### src/rtl/pot_scan_ctrl_pkg.sv
// Shared types and constants for the potentiometer scan controller.
// Covers the FSM state type, the slot-to-ADC-channel map and the SPI command builder.
package pot_scan_ctrl_pkg;

    typedef enum logic [1:0] {
        IDLE  = 2'd0,
        ISSUE = 2'd1,
        WAIT  = 2'd2
    } scan_state_t;

    localparam int NUM_POTS     = 6;
    localparam int NUM_SLOTS    = 7;
    localparam int CMD_CHAN_LSB = 11;

    // Slot 6 re-sends channel 1 only to flush the VOLUME result out of the ADC pipeline.
    localparam logic [2:0] POT_CHAN [0:6] = '{3'd1, 3'd0, 3'd4, 3'd2, 3'd3, 3'd7, 3'd1};

    function automatic logic [15:0] make_cmd(input logic [2:0] chan);
        logic [15:0] cmd;
        cmd = 16'h0000;
        cmd[CMD_CHAN_LSB +: 3] = chan;
        return cmd;
    endfunction

endpackage

### src/rtl/pot_scan_ctrl_if.sv
// Bundle of signals between the scan controller and the external A2D SPI master.
// Handshake: spi_wrt is a one-cycle start strobe with spi_cmd valid alongside; spi_done is a one-cycle completion pulse with spi_rd valid alongside.
interface pot_scan_ctrl_if;
    logic        spi_wrt;
    logic [15:0] spi_cmd;
    logic        spi_done;
    logic [15:0] spi_rd;

    modport master (output spi_wrt, output spi_cmd, input spi_done, input spi_rd);
    modport slave  (input spi_wrt, input spi_cmd, output spi_done, output spi_rd);
endinterface

### src/rtl/pot_scan_ctrl.sv
// Round-robin scheduler of the shared ADC128S SPI master over the six slide pots.
// One scan is seven transactions because each returns the channel addressed by the previous one.
module pot_scan_ctrl
    import pot_scan_ctrl_pkg::*;
#(
    parameter logic [15:0] SCAN_INTERVAL = 16'd1024,
    parameter logic [15:0] TIMEOUT_CYC   = 16'd4096
) (
    input  logic                   clk,
    input  logic                   rst_n,
    input  logic                   en,
    pot_scan_ctrl_if.master        spi,
    output logic [11:0]            lp_pot,
    output logic [11:0]            b1_pot,
    output logic [11:0]            b2_pot,
    output logic [11:0]            b3_pot,
    output logic [11:0]            hp_pot,
    output logic [11:0]            vol_pot,
    output logic                   scan_done,
    output logic                   scan_valid,
    output logic                   err,
    output scan_state_t            state_dbg
);

    scan_state_t state_q, state_d;
    logic [15:0] icnt_q, icnt_d;
    logic [15:0] tcnt_q, tcnt_d;
    logic [2:0]  idx_q, idx_d;
    logic [11:0] pot_q [0:NUM_POTS-1];
    logic [11:0] pot_d [0:NUM_POTS-1];
    logic        wrt_q, wrt_d;
    logic [15:0] cmd_q, cmd_d;
    logic        scan_done_q, scan_done_d;
    logic        valid_q, valid_d;
    logic        err_q, err_d;

    always_comb begin
        state_d     = state_q;
        icnt_d      = icnt_q;
        tcnt_d      = tcnt_q;
        idx_d       = idx_q;
        for (int i = 0; i < NUM_POTS; i++) pot_d[i] = pot_q[i];
        wrt_d       = 1'b0;
        cmd_d       = cmd_q;
        scan_done_d = 1'b0;
        valid_d     = valid_q;
        err_d       = err_q;

        case (state_q)
            IDLE: begin
                // Counter parks at the terminal value while disabled so a later en starts at once.
                if (icnt_q == SCAN_INTERVAL - 16'd1) begin
                    if (en) begin
                        icnt_d  = 16'd0;
                        idx_d   = 3'd0;
                        state_d = ISSUE;
                    end
                end else begin
                    icnt_d = icnt_q + 16'd1;
                end
            end
            ISSUE: begin
                wrt_d   = 1'b1;
                cmd_d   = make_cmd(POT_CHAN[idx_q]);
                tcnt_d  = 16'd0;
                state_d = WAIT;
            end
            WAIT: begin
                // Done wins over a simultaneous timeout expiry.
                if (spi.spi_done) begin
                    for (int i = 0; i < NUM_POTS; i++) begin
                        if (idx_q == 3'(i + 1)) pot_d[i] = spi.spi_rd[11:0];
                    end
                    if (idx_q == 3'(NUM_SLOTS - 1)) begin
                        state_d     = IDLE;
                        scan_done_d = 1'b1;
                        valid_d     = 1'b1;
                        err_d       = 1'b0;
                    end else begin
                        idx_d   = idx_q + 3'd1;
                        state_d = ISSUE;
                    end
                end else if (tcnt_q == TIMEOUT_CYC - 16'd1) begin
                    err_d   = 1'b1;
                    state_d = IDLE;
                end else begin
                    tcnt_d = tcnt_q + 16'd1;
                end
            end
            default: state_d = IDLE;
        endcase
    end

    always_ff @(posedge clk or negedge rst_n) begin
        if (!rst_n) begin
            state_q     <= IDLE;
            icnt_q      <= 16'd0;
            tcnt_q      <= 16'd0;
            idx_q       <= 3'd0;
            for (int i = 0; i < NUM_POTS; i++) pot_q[i] <= 12'h000;
            wrt_q       <= 1'b0;
            cmd_q       <= 16'h0000;
            scan_done_q <= 1'b0;
            valid_q     <= 1'b0;
            err_q       <= 1'b0;
        end else begin
            state_q     <= state_d;
            icnt_q      <= icnt_d;
            tcnt_q      <= tcnt_d;
            idx_q       <= idx_d;
            for (int i = 0; i < NUM_POTS; i++) pot_q[i] <= pot_d[i];
            wrt_q       <= wrt_d;
            cmd_q       <= cmd_d;
            scan_done_q <= scan_done_d;
            valid_q     <= valid_d;
            err_q       <= err_d;
        end
    end

    assign spi.spi_wrt = wrt_q;
    assign spi.spi_cmd = cmd_q;
    assign lp_pot      = pot_q[0];
    assign b1_pot      = pot_q[1];
    assign b2_pot      = pot_q[2];
    assign b3_pot      = pot_q[3];
    assign hp_pot      = pot_q[4];
    assign vol_pot     = pot_q[5];
    assign scan_done   = scan_done_q;
    assign scan_valid  = valid_q;
    assign err         = err_q;
    assign state_dbg   = state_q;

endmodule

### src/flat_wrapper.sv
// flat-port wrapper written by rule: the top's interface ports become plain ports
module pot_scan_ctrl_flat import pot_scan_ctrl_pkg::*;
#(
    parameter logic [15:0] SCAN_INTERVAL = 16'd1024,
    parameter logic [15:0] TIMEOUT_CYC   = 16'd4096
)
  (clk, rst_n, en, lp_pot, b1_pot, b2_pot, b3_pot, hp_pot, vol_pot, scan_done, scan_valid, err, state_dbg, spi_spi_wrt, spi_spi_cmd, spi_spi_done, spi_spi_rd);
  pot_scan_ctrl_if spi_i ();
  input  logic clk;
  input  logic rst_n;
  input  logic en;
  output logic [11:0] lp_pot;
  output logic [11:0] b1_pot;
  output logic [11:0] b2_pot;
  output logic [11:0] b3_pot;
  output logic [11:0] hp_pot;
  output logic [11:0] vol_pot;
  output logic scan_done;
  output logic scan_valid;
  output logic err;
  output scan_state_t state_dbg;
  output wire logic [$bits(spi_i.spi_wrt)-1:0] spi_spi_wrt;
  output wire logic [$bits(spi_i.spi_cmd)-1:0] spi_spi_cmd;
  input wire logic [$bits(spi_i.spi_done)-1:0] spi_spi_done;
  input wire logic [$bits(spi_i.spi_rd)-1:0] spi_spi_rd;
  assign spi_spi_wrt = spi_i.spi_wrt;
  assign spi_spi_cmd = spi_i.spi_cmd;
  assign spi_i.spi_done = spi_spi_done;
  assign spi_i.spi_rd = spi_spi_rd;
  pot_scan_ctrl #(.SCAN_INTERVAL(SCAN_INTERVAL), .TIMEOUT_CYC(TIMEOUT_CYC)) u_core (.clk(clk), .rst_n(rst_n), .en(en), .spi(spi_i), .lp_pot(lp_pot), .b1_pot(b1_pot), .b2_pot(b2_pot), .b3_pot(b3_pot), .hp_pot(hp_pot), .vol_pot(vol_pot), .scan_done(scan_done), .scan_valid(scan_valid), .err(err), .state_dbg(state_dbg));
endmodule
### config.mk
export PLATFORM = ihp-sg13g2
export DESIGN_NAME = pot_scan_ctrl_flat
export DESIGN_NICKNAME = d
export VERILOG_FILES = /design/src/rtl/pot_scan_ctrl_pkg.sv /design/src/rtl/pot_scan_ctrl_if.sv /design/src/rtl/pot_scan_ctrl.sv /design/src/flat_wrapper.sv
export SDC_FILE = /design/constraint.sdc
export NUM_CORES = 1
export LEC_CHECK = 0
export BUFFER_PORTS_ARGS = -buffer_cell sg13g2_buf_4
export CAP_MARGIN = 20
export CORE_ASPECT_RATIO = 0.8
export CORE_MARGIN = 20
export CORE_UTILIZATION = 54
export DETAILED_ROUTE_END_ITERATION = 8
export GPL_ROUTABILITY_DRIVEN = 0
export HOLD_SLACK_MARGIN = 0.15
export PLACE_DENSITY = 0.9
export SKIP_LAST_GASP = 1
export SLEW_MARGIN = 20
export SYNTH_ARGS = -nofsm -noshare
export SYNTH_HDL_FRONTEND = slang
export SYNTH_SLANG_ARGS = --single-unit
### constraint.sdc
create_clock -name clk -period 1.45 [get_ports clk]
set_input_delay 0.145 -clock clk [delete_from_list [all_inputs] [get_ports clk]]
set_output_delay 0.145 -clock clk [all_outputs]
set_load 0.01 [all_outputs]
==> summary.md, run 1 <==
The run finished, with violations left. The checks that failed: fanout limit. The run gives 0.343 uW as the total leakage power.

The portion of total power attributed to the clock network came out at 37.1%. The logs give 0.103 ns for the final worst-path setup slack and 0.10 ns for the slack of the worst reg-to-reg path. The largest single stage delay on the critical path is 0.32 ns.

Broken down by cell family, the worst path's largest delay share belongs to simple AND/OR/NAND/NOR gates. The repair_antennas step left the layout with diodes totalling 0. The effective utilization at floorplan is 56.6%. The library cell used most frequently in the layout, excluding fill and tap cells, is dfrbpq_1. The logs give 0 for the number of antenna violations at the first check in global routing and 30.8 mm for the first-pass GRT wire length. The detail-routed net length per standard cell works out to 35.1 um.

After floorplanning, the core was sized to cover 15700 um^2. Entering global routing, the biggest net connects 17 pins. The total detailed-routing wirelength is 20.7 mm. Of the cells placed in the final design, the portion with a size suffix greater than 1 is 27.5%. The critical path goes through and4_1 -> nand4_1 -> o21ai_1 -> nor2_1 -> mux2_1.

The total via count after detailed routing was 3767; the area growth from synthesis to layout was 39.4%. The synthesized instance count came out at 382. Among all flip-flop cells after synthesis, the most frequent one is dfrbpq_1. The worst-case hold slack was 0.284 ns. Internal power comes to 9900 uW.

Global routing finished with a remaining overflow of 0. The number of buffers and inverters on the critical path came out at 0. After detailed routing, the number of remaining DRC violations is 0. The tools report the power after layout as 12400 uW. The worst-case IR drop observed on VDD is 11200 uV. The vias per cell was 6.38.

Of the total power, registers draw 48.0%. For the pin with the worst max-slew slack, the measured transition is 0.332 ns. The run gives 3857 as the number of global-route vias before repair. Setup repair after global routing left no endpoint under its margin. Once detailed placement completed, the half-perimeter wirelength came to 13.2 mm. The share of synthesized area spent on multiplexers works out to 16.2%. The top cell types in the final layout, fill and taps aside, are 116 x dfrbpq_1, 97 x buf_4, 79 x mux2_1. The tools report the max-fanout violation count as 1. The shortest clock period the worst path allows after layout is 1.35 ns, and the number of filler cells placed in the layout is 508. The logs give 1 for the Yosys warning count and 116 for the clock sink total. The average instance in the mapped netlist occupies 23.2 um^2. Type of the tightest min-delay check: reg -> reg. The logs give 14.8% for the portion of total power attributed to combinational logic and 28300 um^2 for the area of the die.

The synthesized netlist devotes 3.21% of its cell area to compound gates. TritonCTS built the clock tree. Setup violations remaining at the end of the flow were counted as 0. The dominant combinational cell family by area after synthesis was multiplexers.

The xor/xnor cell area share of the yosys netlist came out at 2.29%. Post-route fraction of the period consumed by the critical path: 92.9%. The later pin in the worst-skew pair is clocked with a latency of 0.37 ns. STA classifies the critical path endpoint as a flop.

The synthesized netlist contains 29 unique library cells. The clock passes through at most 3 buffers. The pre-CTS setup slack was 0.118 ns; the power density over the cells was 1010 nW/um^2. For this design the total switching power over the nets is 2550 uW.

After clock tree synthesis, the repair step resized 0 gates. The tool flagged a number of max-cap violations equal to 0. Measured on the finished design, the core utilization comes to 78.8%. In this run the core area contains 29 standard-cell rows. The post-synthesis share of cell area spent on and, or, nand and nor gates is 11.3%.

Global routing used 9.76% of the available tracks across all layers. Clock tree synthesis inserted a total of 49 buffers. The number of iterations in the first detailed-routing pass was 7.

At the worst endpoint, the required time is 1.69 ns. The clock-pin slew of the registers on the worst-case setup and hold paths works out to 0.02 ns. The total count of max-transition violations in the final report came out at 0.

The run gives 8870 um^2 as the synthesized cell area. Measured along the x axis, the die boundary spans 183 um. During I/O placement, the number of pins put on the boundary was 114. The setup skew after layout is 0.0122 ns. The kind of start point of the critical path was a flop. The fraction of the yosys area taken by sequential cells was 64.1%; the switching share of power was 20.5%.

Derived from the worst setup path, the maximum achievable clock frequency is 0.742 GHz. In the final design database the tool counted 600 nets. The H-tree was split into 5 levels. For the worst setup path, the data arrival time is 1.59 ns.

The register bit total from synthesis works out to 116. The slowest stage of the critical path is the o21ai_1 cell. The logs give 0 for the count of inserted tapcells and 0 for the final hold violation count. Critical path class: reg -> reg.

Along the worst path, the maximum fanout reaches 4. During placement, the flow inserted port buffers numbering 96. The count of nets left with antenna violations once routing finished came out at 0.

The worst pin sits at a relative slew slack of 86.8%. From bottom edge to top edge, the die measures 155 um. Accumulated negative setup slack: 0 ns. The number of design-rule violations left by the first detailed-router iteration is 211. Root cell of the clock tree: buf_8.
[path summary, 6_finish.rpt]
kind                                   start           endpoint  cells after the start
hold / removal             u_core.icnt_q[15]  u_core.icnt_q[15]                      1
hold reg to reg            u_core.icnt_q[15]  u_core.icnt_q[15]                      1
setup reg to reg            u_core.tcnt_q[7]   u_core.tcnt_q[4]                      5
max in group asynchronous              rst_n   u_core.hp_pot[2]                      4
setup / recovery            u_core.tcnt_q[7]   u_core.tcnt_q[4]                      5
min in group asynchronous              rst_n  u_core.icnt_q[12]                      3
[state kept, by name (all words and copies together), names as in the netlist]
register	cells
u_core.spi.spi_cmd	3
u_core.state_dbg	2
u_core.spi.spi_wrt	1
u_core.scan_valid	1
u_core.err	1
u_core.idx_q	3
u_core.b2_pot	12
u_core.b1_pot	12
u_core.scan_done	1
u_core.b3_pot	12
u_core.icnt_q	16
u_core.lp_pot	12
u_core.tcnt_q	16
u_core.hp_pot	12
u_core.vol_pot	12
[what timing repair did]
action	in CTS	in global routing
endpoints found under the hold margin	84	0
endpoints found under the setup margin	0	15
hold buffers	15	0
setup buffers	0	6
[metal layers]
layer	vias to the layer above	wire length, um	GRT usage [%]
Metal2	1856	12300	27.8
Metal3	95	7700	12.8
Metal4	2	725	0.352
Metal5	-	7	0
Metal1	1814	-	-
[cell usage after synthesis, drive strengths merged, types with 6 or more instances]
library cell	number	area, um^2
mux2	79	1430
xnor2	6	87.1
nor3	11	114
nand4	10	109
nand3	6	54.4
and2	8	72.6
o21ai	15	136
or2	7	63.5
inv	12	65.3
dfrbpq	116	5680
a21oi	15	136
nand2b	6	59.9
nor2	27	200
nand2	13	94.3
buf	24	191
xor2	8	116
[layout make-up]
class / count / area, um^2 / share of cell area [%]
tie: 13 / 94.3 / 0.763
inverter: 12 / 65.3 / 0.528
clock buffer: 49 / 1500 / 12.2
sequential: 116 / 5680 / 46.0
timing repair buffer: 159 / 2020 / 16.4
multi-input combinational: 229 / 2920 / 23.7
clock inverter: 12 / 65.3 / 0.528
[kinds of logic after synthesis]
group | count (synthesis)
AND/OR/NAND/NOR | 105
XOR/XNOR | 14
AO/OA/AOI/OAI | 31
flip-flops | 116
other | 1
multiplexers | 79
buffers and inverters | 36
[stage by stage]
stage                     instances  instance area (um^2)
after floorplan                 394                  8960
after global placement          508                 10500
after detailed placement        508                 10500
after CTS                       584                 12300
after global routing            590                 12400
final                           590                 12400
[worst register-to-register path, stage delays in order, from the launching register on]
cell      delay, ns
dfrbpq_1       0.21
and4_1         0.21
nand4_1        0.25
o21ai_1        0.32
nor2_1         0.09
mux2_1         0.15
[power by group through the flow]
stage / Sequential [uW] / Combinational (uW) / Clock [uW]
after global routing: 6030 / 1990 / 4800
final: 5980 / 1850 / 4620
after CTS: 5960 / 1850 / 4610
after floorplan: 5950 / 650 / 0
after global placement: 5910 / 1720 / 0
after detailed placement: 5950 / 1780 / 0
(Power assumes the default switching activity.)
==> inputs of run 2 (changes only) <==
- BUFFER_PORTS_ARGS: -buffer_cell sg13g2_buf_4 -> default
- CORE_UTILIZATION: 54 -> 55
- DONT_BUFFER_PORTS: default -> 1
- PLACE_DENSITY: 0.9 -> 0.83
==> run 2 against run 1 <==
  * The flow finishes with violations (hold timing, fanout limit)
  * Via count decreased by 17%
  * Clock-buffer cell count unchanged
  * Sequential power increased by 3%
  * Global-route usage decreased by 1.6 points
  * Worst hold slack got worse by 0.39 ns
  * Sequential share of layout area increased by 6.7 points
  * Register-to-register slack improved by 0.02 ns
  * First-iteration DRC count increased by 17%
  * Non-clock buffer count decreased by 120
  * Clock power decreased by 1%
  * Die area decreased by 1.4%
  * Routed wire length decreased by 20%
  * Highest routed layer is now Metal4
==> summary.md, run 2 (synthesis results as in run 1) <==
Biggest registers after layout: u_core.icnt_q (16), u_core.tcnt_q (16) (unchanged). The number of antenna violations at the first check in global routing was 0 (unchanged). The number of I/O port buffers came out at 0 (was 96). Failing checks: hold timing, fanout limit (was fanout limit). The tools report the core region area as 15500 um^2 (was 15700 um^2). Power density over the cells: 1070 nW/um^2 (was 1010 nW/um^2). The post-route fraction of the period consumed by the critical path was 91.2% (was 92.9%).

The width of the die is 182 um (was 183 um), and the data arrival time of the critical path is 1.55 ns (was 1.59 ns). The latest clock arrival within the worst-skew pair is 0.36 ns (was 0.37 ns). Leading cell type in the layout, fill and taps excluded: dfrbpq_1 (unchanged).

The tools report the largest buffer count on any clock path as 3 (unchanged). The shortest clock period the worst path allows after layout was 1.32 ns (was 1.35 ns). The area growth from synthesis to layout came out at 21.5% (was 39.4%).

The largest net degree at the start of global routing was 117 (was 17); the worst-case hold slack was -0.105 ns (was 0.284 ns). The maximum single-stage delay on the critical path was 0.33 ns (was 0.32 ns). The cell count of the worst reg-to-reg path was 5 (unchanged); the Metal2 track demand over resource was 21.1% (was 27.8%).

The tools report the total number of placement rows as 29 (unchanged). The number of ports placed on the die boundary is 114 (unchanged). The peak clock frequency supported by timing is 0.756 GHz (was 0.742 GHz), and the relative slew slack is 85.2% (was 86.8%).

The total count of max-transition violations in the final report came out at 0 (unchanged). The all-layer global routing usage was 8.15% (was 9.76%). The tools report the final hold violation count as 116 (was 0). For the number of inserted diodes, the log shows 0 (unchanged).

The total leakage power is 0.393 uW (was 0.343 uW). The type of the tightest min-delay check was in -> async (was reg -> reg). The number of iterations in the first detailed-routing pass was 4 (was 7). Busiest layer in global routing: Metal2 (unchanged).

TritonCTS built the clock tree. The fraction of final layout cells sized beyond drive strength 1 was 13.6% (was 27.5%). The tools report the slack of the worst reg-to-reg path as 0.13 ns (was 0.10 ns). Critical path, cell by cell: nand3_1 -> nor4_2 -> nand4_1 -> xor2_1 -> nor2_1 (was and4_1 -> nand4_1 -> o21ai_1 -> nor2_1 -> mux2_1).

The logs give 25.3 mm (was 30.8 mm) for the first-pass GRT wire length and 3117 (was 3767) for the total via count after detailed routing. The count of non-filler cells in the finished layout was 470 (was 590); the maximum vdd ir drop was 15600 uV (was 11200 uV). The setup skew after layout was 0.00648 ns (was 0.0122 ns). The critical path's slowest cell was nor4_2 (was o21ai_1). The number of design-rule violations left by the first detailed-router iteration is 246 (was 211), and the number of global-route vias before repair is 3303 (was 3857). Number of max-cap violations: 0 (unchanged). Setup repair after global routing left no endpoint under its margin. For the accumulated negative setup slack, the log shows 0 ns (unchanged).

The root cell of the clock tree was buf_8 (unchanged). Kind of capture point of the worst setup path: a flop (unchanged). The run finished, with violations left. The total half-perimeter wirelength after legalization and detailed placement is 11.4 mm (was 13.2 mm). The tools report the effective utilization at floorplan as 57.1% (was 56.6%). The clock sink total is 116 (unchanged).

The die outline height was 154 um (was 155 um). Vias per cell: 6.63 (was 6.38). The logs give 12.5% (was 12.8%) for the Metal3 usage in global routing and 0 (unchanged) for the remaining global-route overflow.

Number of buffers inserted during clock tree synthesis: 49 (unchanged). The logs give 628 (was 508) for the number of filler cells placed in the layout and 0 (unchanged) for the quantity of gates resized following cts. The clock-pin slew of the registers on the worst-case setup and hold paths works out to 0.02 ns (about the same). The number of nets in the layout is 480 (was 600). The slew at the pin closest to its max-slew limit came out at 0.371 ns (was 0.332 ns). Top library cells by usage in the layout, fill and taps aside: 116 x dfrbpq_1, 79 x mux2_1, 34 x buf_8 (was 116 x dfrbpq_1, 97 x buf_4, 79 x mux2_1). The kind of start point of the critical path was a flop (unchanged).

The logs give 0.0323% (was 0.352%) for the global-route Metal4 utilization and 0 (unchanged) for the number of nets with antenna violations after detailed routing. The number of setup violations in the final report is 0 (unchanged). The run gives 28000 um^2 (was 28300 um^2) as the area of the die. The data required time of the worst path was 1.67 ns (was 1.69 ns); the post-placement cell count was 394 (was 508). The count of inserted tapcells is 0 (unchanged), and the H-tree depth is 5 (unchanged). Count of hold-fix buffers inserted at cts: 14 (was 15). The total detailed-routing wirelength came out at 16.5 mm (was 20.7 mm). The critical path class is reg -> reg (unchanged). The run gives 0 (unchanged) as the count of unresolved DRC violations after routing.

The detail-routed net length per standard cell is 35.1 um (about the same). Max-fanout violation count: 1 (unchanged). Maximum fanout along the worst path: 8 (was 4).
## run 2: cell types whose count changed in the layout (fill, tap and decap cells not counted), sizes merged
cell	delta
dlygate4sd3	-1
buf	-119
## run 2: path summary, 6_finish.rpt
kind / endpoint / startpoint
setup / recovery: u_core.tcnt_q[14] / u_core.tcnt_q[0]
hold / removal: u_core.b2_pot[9] / rst_n
setup reg to reg: u_core.tcnt_q[14] / u_core.tcnt_q[0]
hold reg to reg: u_core.tcnt_q[10] / u_core.tcnt_q[10]
max in group asynchronous: u_core.b3_pot[2] / rst_n
min in group clk: u_core.tcnt_q[10] / u_core.tcnt_q[10]
## run 2: where the power goes
group	total (uW)	internal [uW]	switching, uW
logic	782	464	318
clock network	4570	3290	1290
registers	6160	5550	614
total	11500	9300	2220
## run 2: critical path, delay by kind of cell, from the launching register on
kind | cells | cell delay, ns
flops | 1 | 0.23
simple gates | 4 | 0.82
xor+xnor | 1 | 0.14
## run 2: metrics by stage
| stage | area [um^2] | utilization (%) | hold WS [ns] | total power [uW] | worst slack (ns) |
|---|---|---|---|---|---|
| 6_report | 10800 | 69.5 | -0.105 | 11500 | 0.127 |
| 4_1_cts | 10800 | 69.4 | -0.0891 | 11600 | 0.0544 |
| 2_1_floorplan | 8960 | - | 0.242 | 6600 | 0.267 |
| 5_1_grt | 10800 | 69.5 | -0.0772 | 11900 | 0.0276 |
| 3_5_place_dp | 8980 | 57.8 | 0.275 | 6940 | 0.0667 |
| 3_3_place_gp | 8980 | 57.8 | 0.270 | 6860 | 0.123 |
## run 2: layout make-up
cell class,count,area (um^2),area share [%]
Clock buffer,49,1500,14.0
Inverter,12,65.3,0.606
Sequential cell,116,5680,52.7
Timing Repair Buffer,39,445,4.12
Multi-Input combinational cell,229,2920,27.1
Clock inverter,12,65.3,0.606
Tie cell,13,94.3,0.875
## run 2: timing repair
action,in CTS,in global routing
endpoints found under the setup margin,0,5
setup buffers,0,1
hold endpoints to repair,216,116
## run 2: metal layers
metal	wire length (um)	share of wire (%)	vias up
Metal2	9070	55	1488
Metal3	7090	43	68
Metal1	-	-	1561
Metal4	340	2.1	0
Metal5	0	0	-
==> inputs of run 3 (changes only) <==
- PLACE_DENSITY: 0.83 -> 0.74
- RECOVER_POWER: default -> 25
==> run 3 against run 2 <==
  * The flow still finishes with violations (hold timing, fanout limit)
  * Die area unchanged
  * Combinational power is essentially flat
  * Critical path type unchanged
  * Critical path depth unchanged
  * First-iteration DRC count decreased by 47%
  * Sequential power is essentially flat
  * Global-route usage decreased by 0.33 points
  * Utilization up 0.18 points
  * Fmax increased by 5.1%
  * Clock power about the same
  * Clock-buffer cell count stayed put
  * Design area grew 0.25%
  * Critical endpoint is now u_core.icnt_q[14]
==> summary.md, run 3 (synthesis results as in run 1) <==
The number of inserted diodes came out at 0 (unchanged). The tools report the remaining global-route overflow as 0 (unchanged). Count of inserted tapcells: 0 (unchanged). Top library cells by usage in the layout, fill and taps aside: 116 x dfrbpq_1, 79 x mux2_1, 35 x buf_8 (was 116 x dfrbpq_1, 79 x mux2_1, 34 x buf_8). Routed wire length on Metal3: 7.20 mm (was 7.09 mm). The post-route fraction of the period consumed by the critical path came out at 86.8% (was 91.2%).

For the number of design-rule violations left by the first detailed-router iteration, the log shows 131 (was 246). The cell count of the worst reg-to-reg path came out at 5 (unchanged). The run gives 198 um (was 340 um) as the Metal4 routed wirelength.

First-pass GRT wire length: 24.2 mm (was 25.3 mm). The tools report the all-layer global routing usage as 7.82% (was 8.15%). The critical path's slowest cell was nor4_2 (unchanged). The area growth from synthesis to layout is 21.8% (was 21.5%), and the number of nets in the layout is 482 (was 480). The number of nets with antenna violations after detailed routing is 0 (unchanged). The tools report the total half-perimeter wirelength after legalization and detailed placement as 10.9 mm (was 11.4 mm).

Number of filler cells placed in the layout: 583 (was 628). The slew at the pin closest to its max-slew limit is 0.258 ns (was 0.371 ns). Vias per cell: 6.46 (was 6.63).

For the largest net degree at the start of global routing, the log shows 117 (unchanged). The tools report the root cell of the clock tree as buf_8 (unchanged). The logs give 0.399 uW (was 0.393 uW) for the total leakage power and 0.175 ns (was 0.0667 ns) for the pre-CTS setup slack.

The latest clock arrival within the worst-skew pair came out at 0.36 ns (about the same). The number of I/O port buffers is 0 (unchanged). The tools report the terminus of the critical flop-to-flop path as u_core.icnt_q[14] (was u_core.tcnt_q[14]). The worst-case hold slack is -0.110 ns (was -0.105 ns).

The clock sink total is 116 (unchanged). The shortest clock period the worst path allows after layout is 1.26 ns (was 1.32 ns), and the final worst-path setup slack is 0.191 ns (was 0.127 ns). The width of the die is 182 um (unchanged), and the fraction of final layout cells sized beyond drive strength 1 is 14.0% (was 13.6%). The critical path class is reg -> reg (unchanged).

The tools report the core occupancy in the finished layout as 69.6% (was 69.5%). The number of max-cap violations is 0 (unchanged), and the maximum fanout along the worst path is 5 (was 8). The run gives 0 ns (unchanged) as the accumulated negative setup slack. For the total count of max-transition violations in the final report, the log shows 0 (unchanged). The clock-pin slew of the registers on the worst-case setup and hold paths came out at 0.02 ns (about the same). The tools report the data required time of the worst path as 1.68 ns (was 1.67 ns).

The number of global-route vias before repair was 3263 (was 3303); the final hold violation count was 116 (unchanged). The quantity of gates resized following cts is 0 (unchanged), and the data arrival time of the critical path is 1.49 ns (was 1.55 ns). The tools report the kind of capture point of the worst setup path as a flop (unchanged). The power density over the cells was 1060 nW/um^2 (was 1070 nW/um^2). The run gives 0.00429 ns (was 0.00648 ns) as the setup skew after layout. TritonCTS built the clock tree. The run gives 29 (unchanged) as the total number of placement rows. Biggest registers after layout: u_core.icnt_q (16), u_core.tcnt_q (16) (unchanged). For the relative slew slack, the log shows 89.7% (was 85.2%). The peak clock frequency supported by timing is 0.794 GHz (was 0.756 GHz).

Setup repair after global routing left no endpoint under its margin. Failing checks: hold timing, fanout limit (unchanged). Total detailed-routing wirelength: 15.8 mm (was 16.5 mm). The tools report the maximum vdd ir drop as 7370 uV (was 15600 uV). The type of the tightest min-delay check was in -> async (unchanged). Number of setup violations in the final report: 0 (unchanged). The core region area is 15500 um^2 (unchanged), and the Metal2 routed wirelength after detailed routing is 8.43 mm (was 9.07 mm). The H-tree depth was 5 (unchanged).

The max-fanout violation count came out at 1 (unchanged). The number of antenna violations at the first check in global routing was 0 (unchanged); the total setup buffers inserted after CTS was 0 (unchanged). The number of buffers inserted during clock tree synthesis was 49 (unchanged). The tools report the launch point of the worst reg-to-reg path as u_core.icnt_q[5] (was u_core.tcnt_q[0]). The total via count after detailed routing was 3049 (was 3117). The leading cell type in the layout, fill and taps excluded is dfrbpq_1 (unchanged). The detail-routed net length per standard cell came out at 33.5 um (was 35.1 um). Critical path, cell by cell: nand4_1 -> nor4_2 -> and4_1 -> and2_1 -> xor2_1 (was nand3_1 -> nor4_2 -> nand4_1 -> xor2_1 -> nor2_1).

The maximum single-stage delay on the critical path was 0.26 ns (was 0.33 ns). The tools report the count of unresolved DRC violations after routing as 0 (unchanged). The run finished, with violations left. The largest buffer count on any clock path was 3 (unchanged). The kind of start point of the critical path is a flop (unchanged). The number of iterations in the first detailed-routing pass was 4 (unchanged); the number of ports placed on the die boundary was 114 (unchanged). The effective utilization at floorplan was 57.1% (unchanged). The tools report the count of hold-fix buffers inserted at cts as 14 (unchanged). For the area of the die, the log shows 28000 um^2 (unchanged). The die outline height is 154 um (unchanged), and the number of buffers and inverters on the critical path is 0 (unchanged). The cell type group with the largest total delay on the critical path is simple AND/OR/NAND/NOR gates (unchanged). The slack of the worst reg-to-reg path was 0.19 ns (was 0.13 ns).
run 3: cell types whose count changed in the layout (fill, tap and decap cells not counted):
cell   previous run  this run
buf_8            34        35
buf_4             1         0
buf_2             6         8
run 3: layer usage:
layer	vias to the layer above	GRT usage (%)	share of wire, %
Metal5	-	0	0
Metal4	0	0.129	1.3
Metal3	35	12.9	45
Metal2	1437	18.9	53
Metal1	1577	-	-
run 3: metrics by stage:
step,cell area (um^2),instances,total power (uW)
6_report,10800,472,11500
5_1_grt,10800,472,11900
3_3_place_gp,9010,397,6870
2_1_floorplan,8960,394,6600
3_5_place_dp,9010,397,6920
4_1_cts,10800,472,11500
run 3: worst register-to-register path: cells and delay by family, from the launching register on:
kind / cells / stage delay [ns]
and+or+nand+nor: 4 / 0.84
xor gates and xnor gates: 1 / 0.09
DFF: 1 / 0.21
run 3: worst max path at each step:
stage                        startpoint           endpoint  slack (ns)  cells past startpoint
floorplan           u_core.state_dbg[1]   u_core.hp_pot[0]        0.27                      6
global placement    u_core.state_dbg[0]  u_core.hp_pot[10]        0.19                      5
detailed placement     u_core.icnt_q[4]  u_core.icnt_q[15]        0.18                      5
CTS                 u_core.state_dbg[0]   u_core.hp_pot[0]        0.15                      5
global route        u_core.state_dbg[0]   u_core.b1_pot[6]        0.07                      6
finish                 u_core.icnt_q[5]  u_core.icnt_q[14]        0.19                      5
run 3: power by group:
group / internal [uW] / switching [uW] / total (uW)
logic: 467 / 312 / 780
registers: 5550 / 587 / 6130
clock network: 3290 / 1280 / 4570
total: 9300 / 2180 / 11500
run 3: layout make-up:
type	instances	area (um^2)	share of cell area (%)
Timing Repair Buffer	41	472	4.36
Sequential cell	116	5680	52.6
Clock inverter	12	65.3	0.604
Clock buffer	49	1500	13.9
Tie cell	13	94.3	0.873
Multi-Input combinational cell	229	2920	27.1
Inverter	12	65.3	0.604
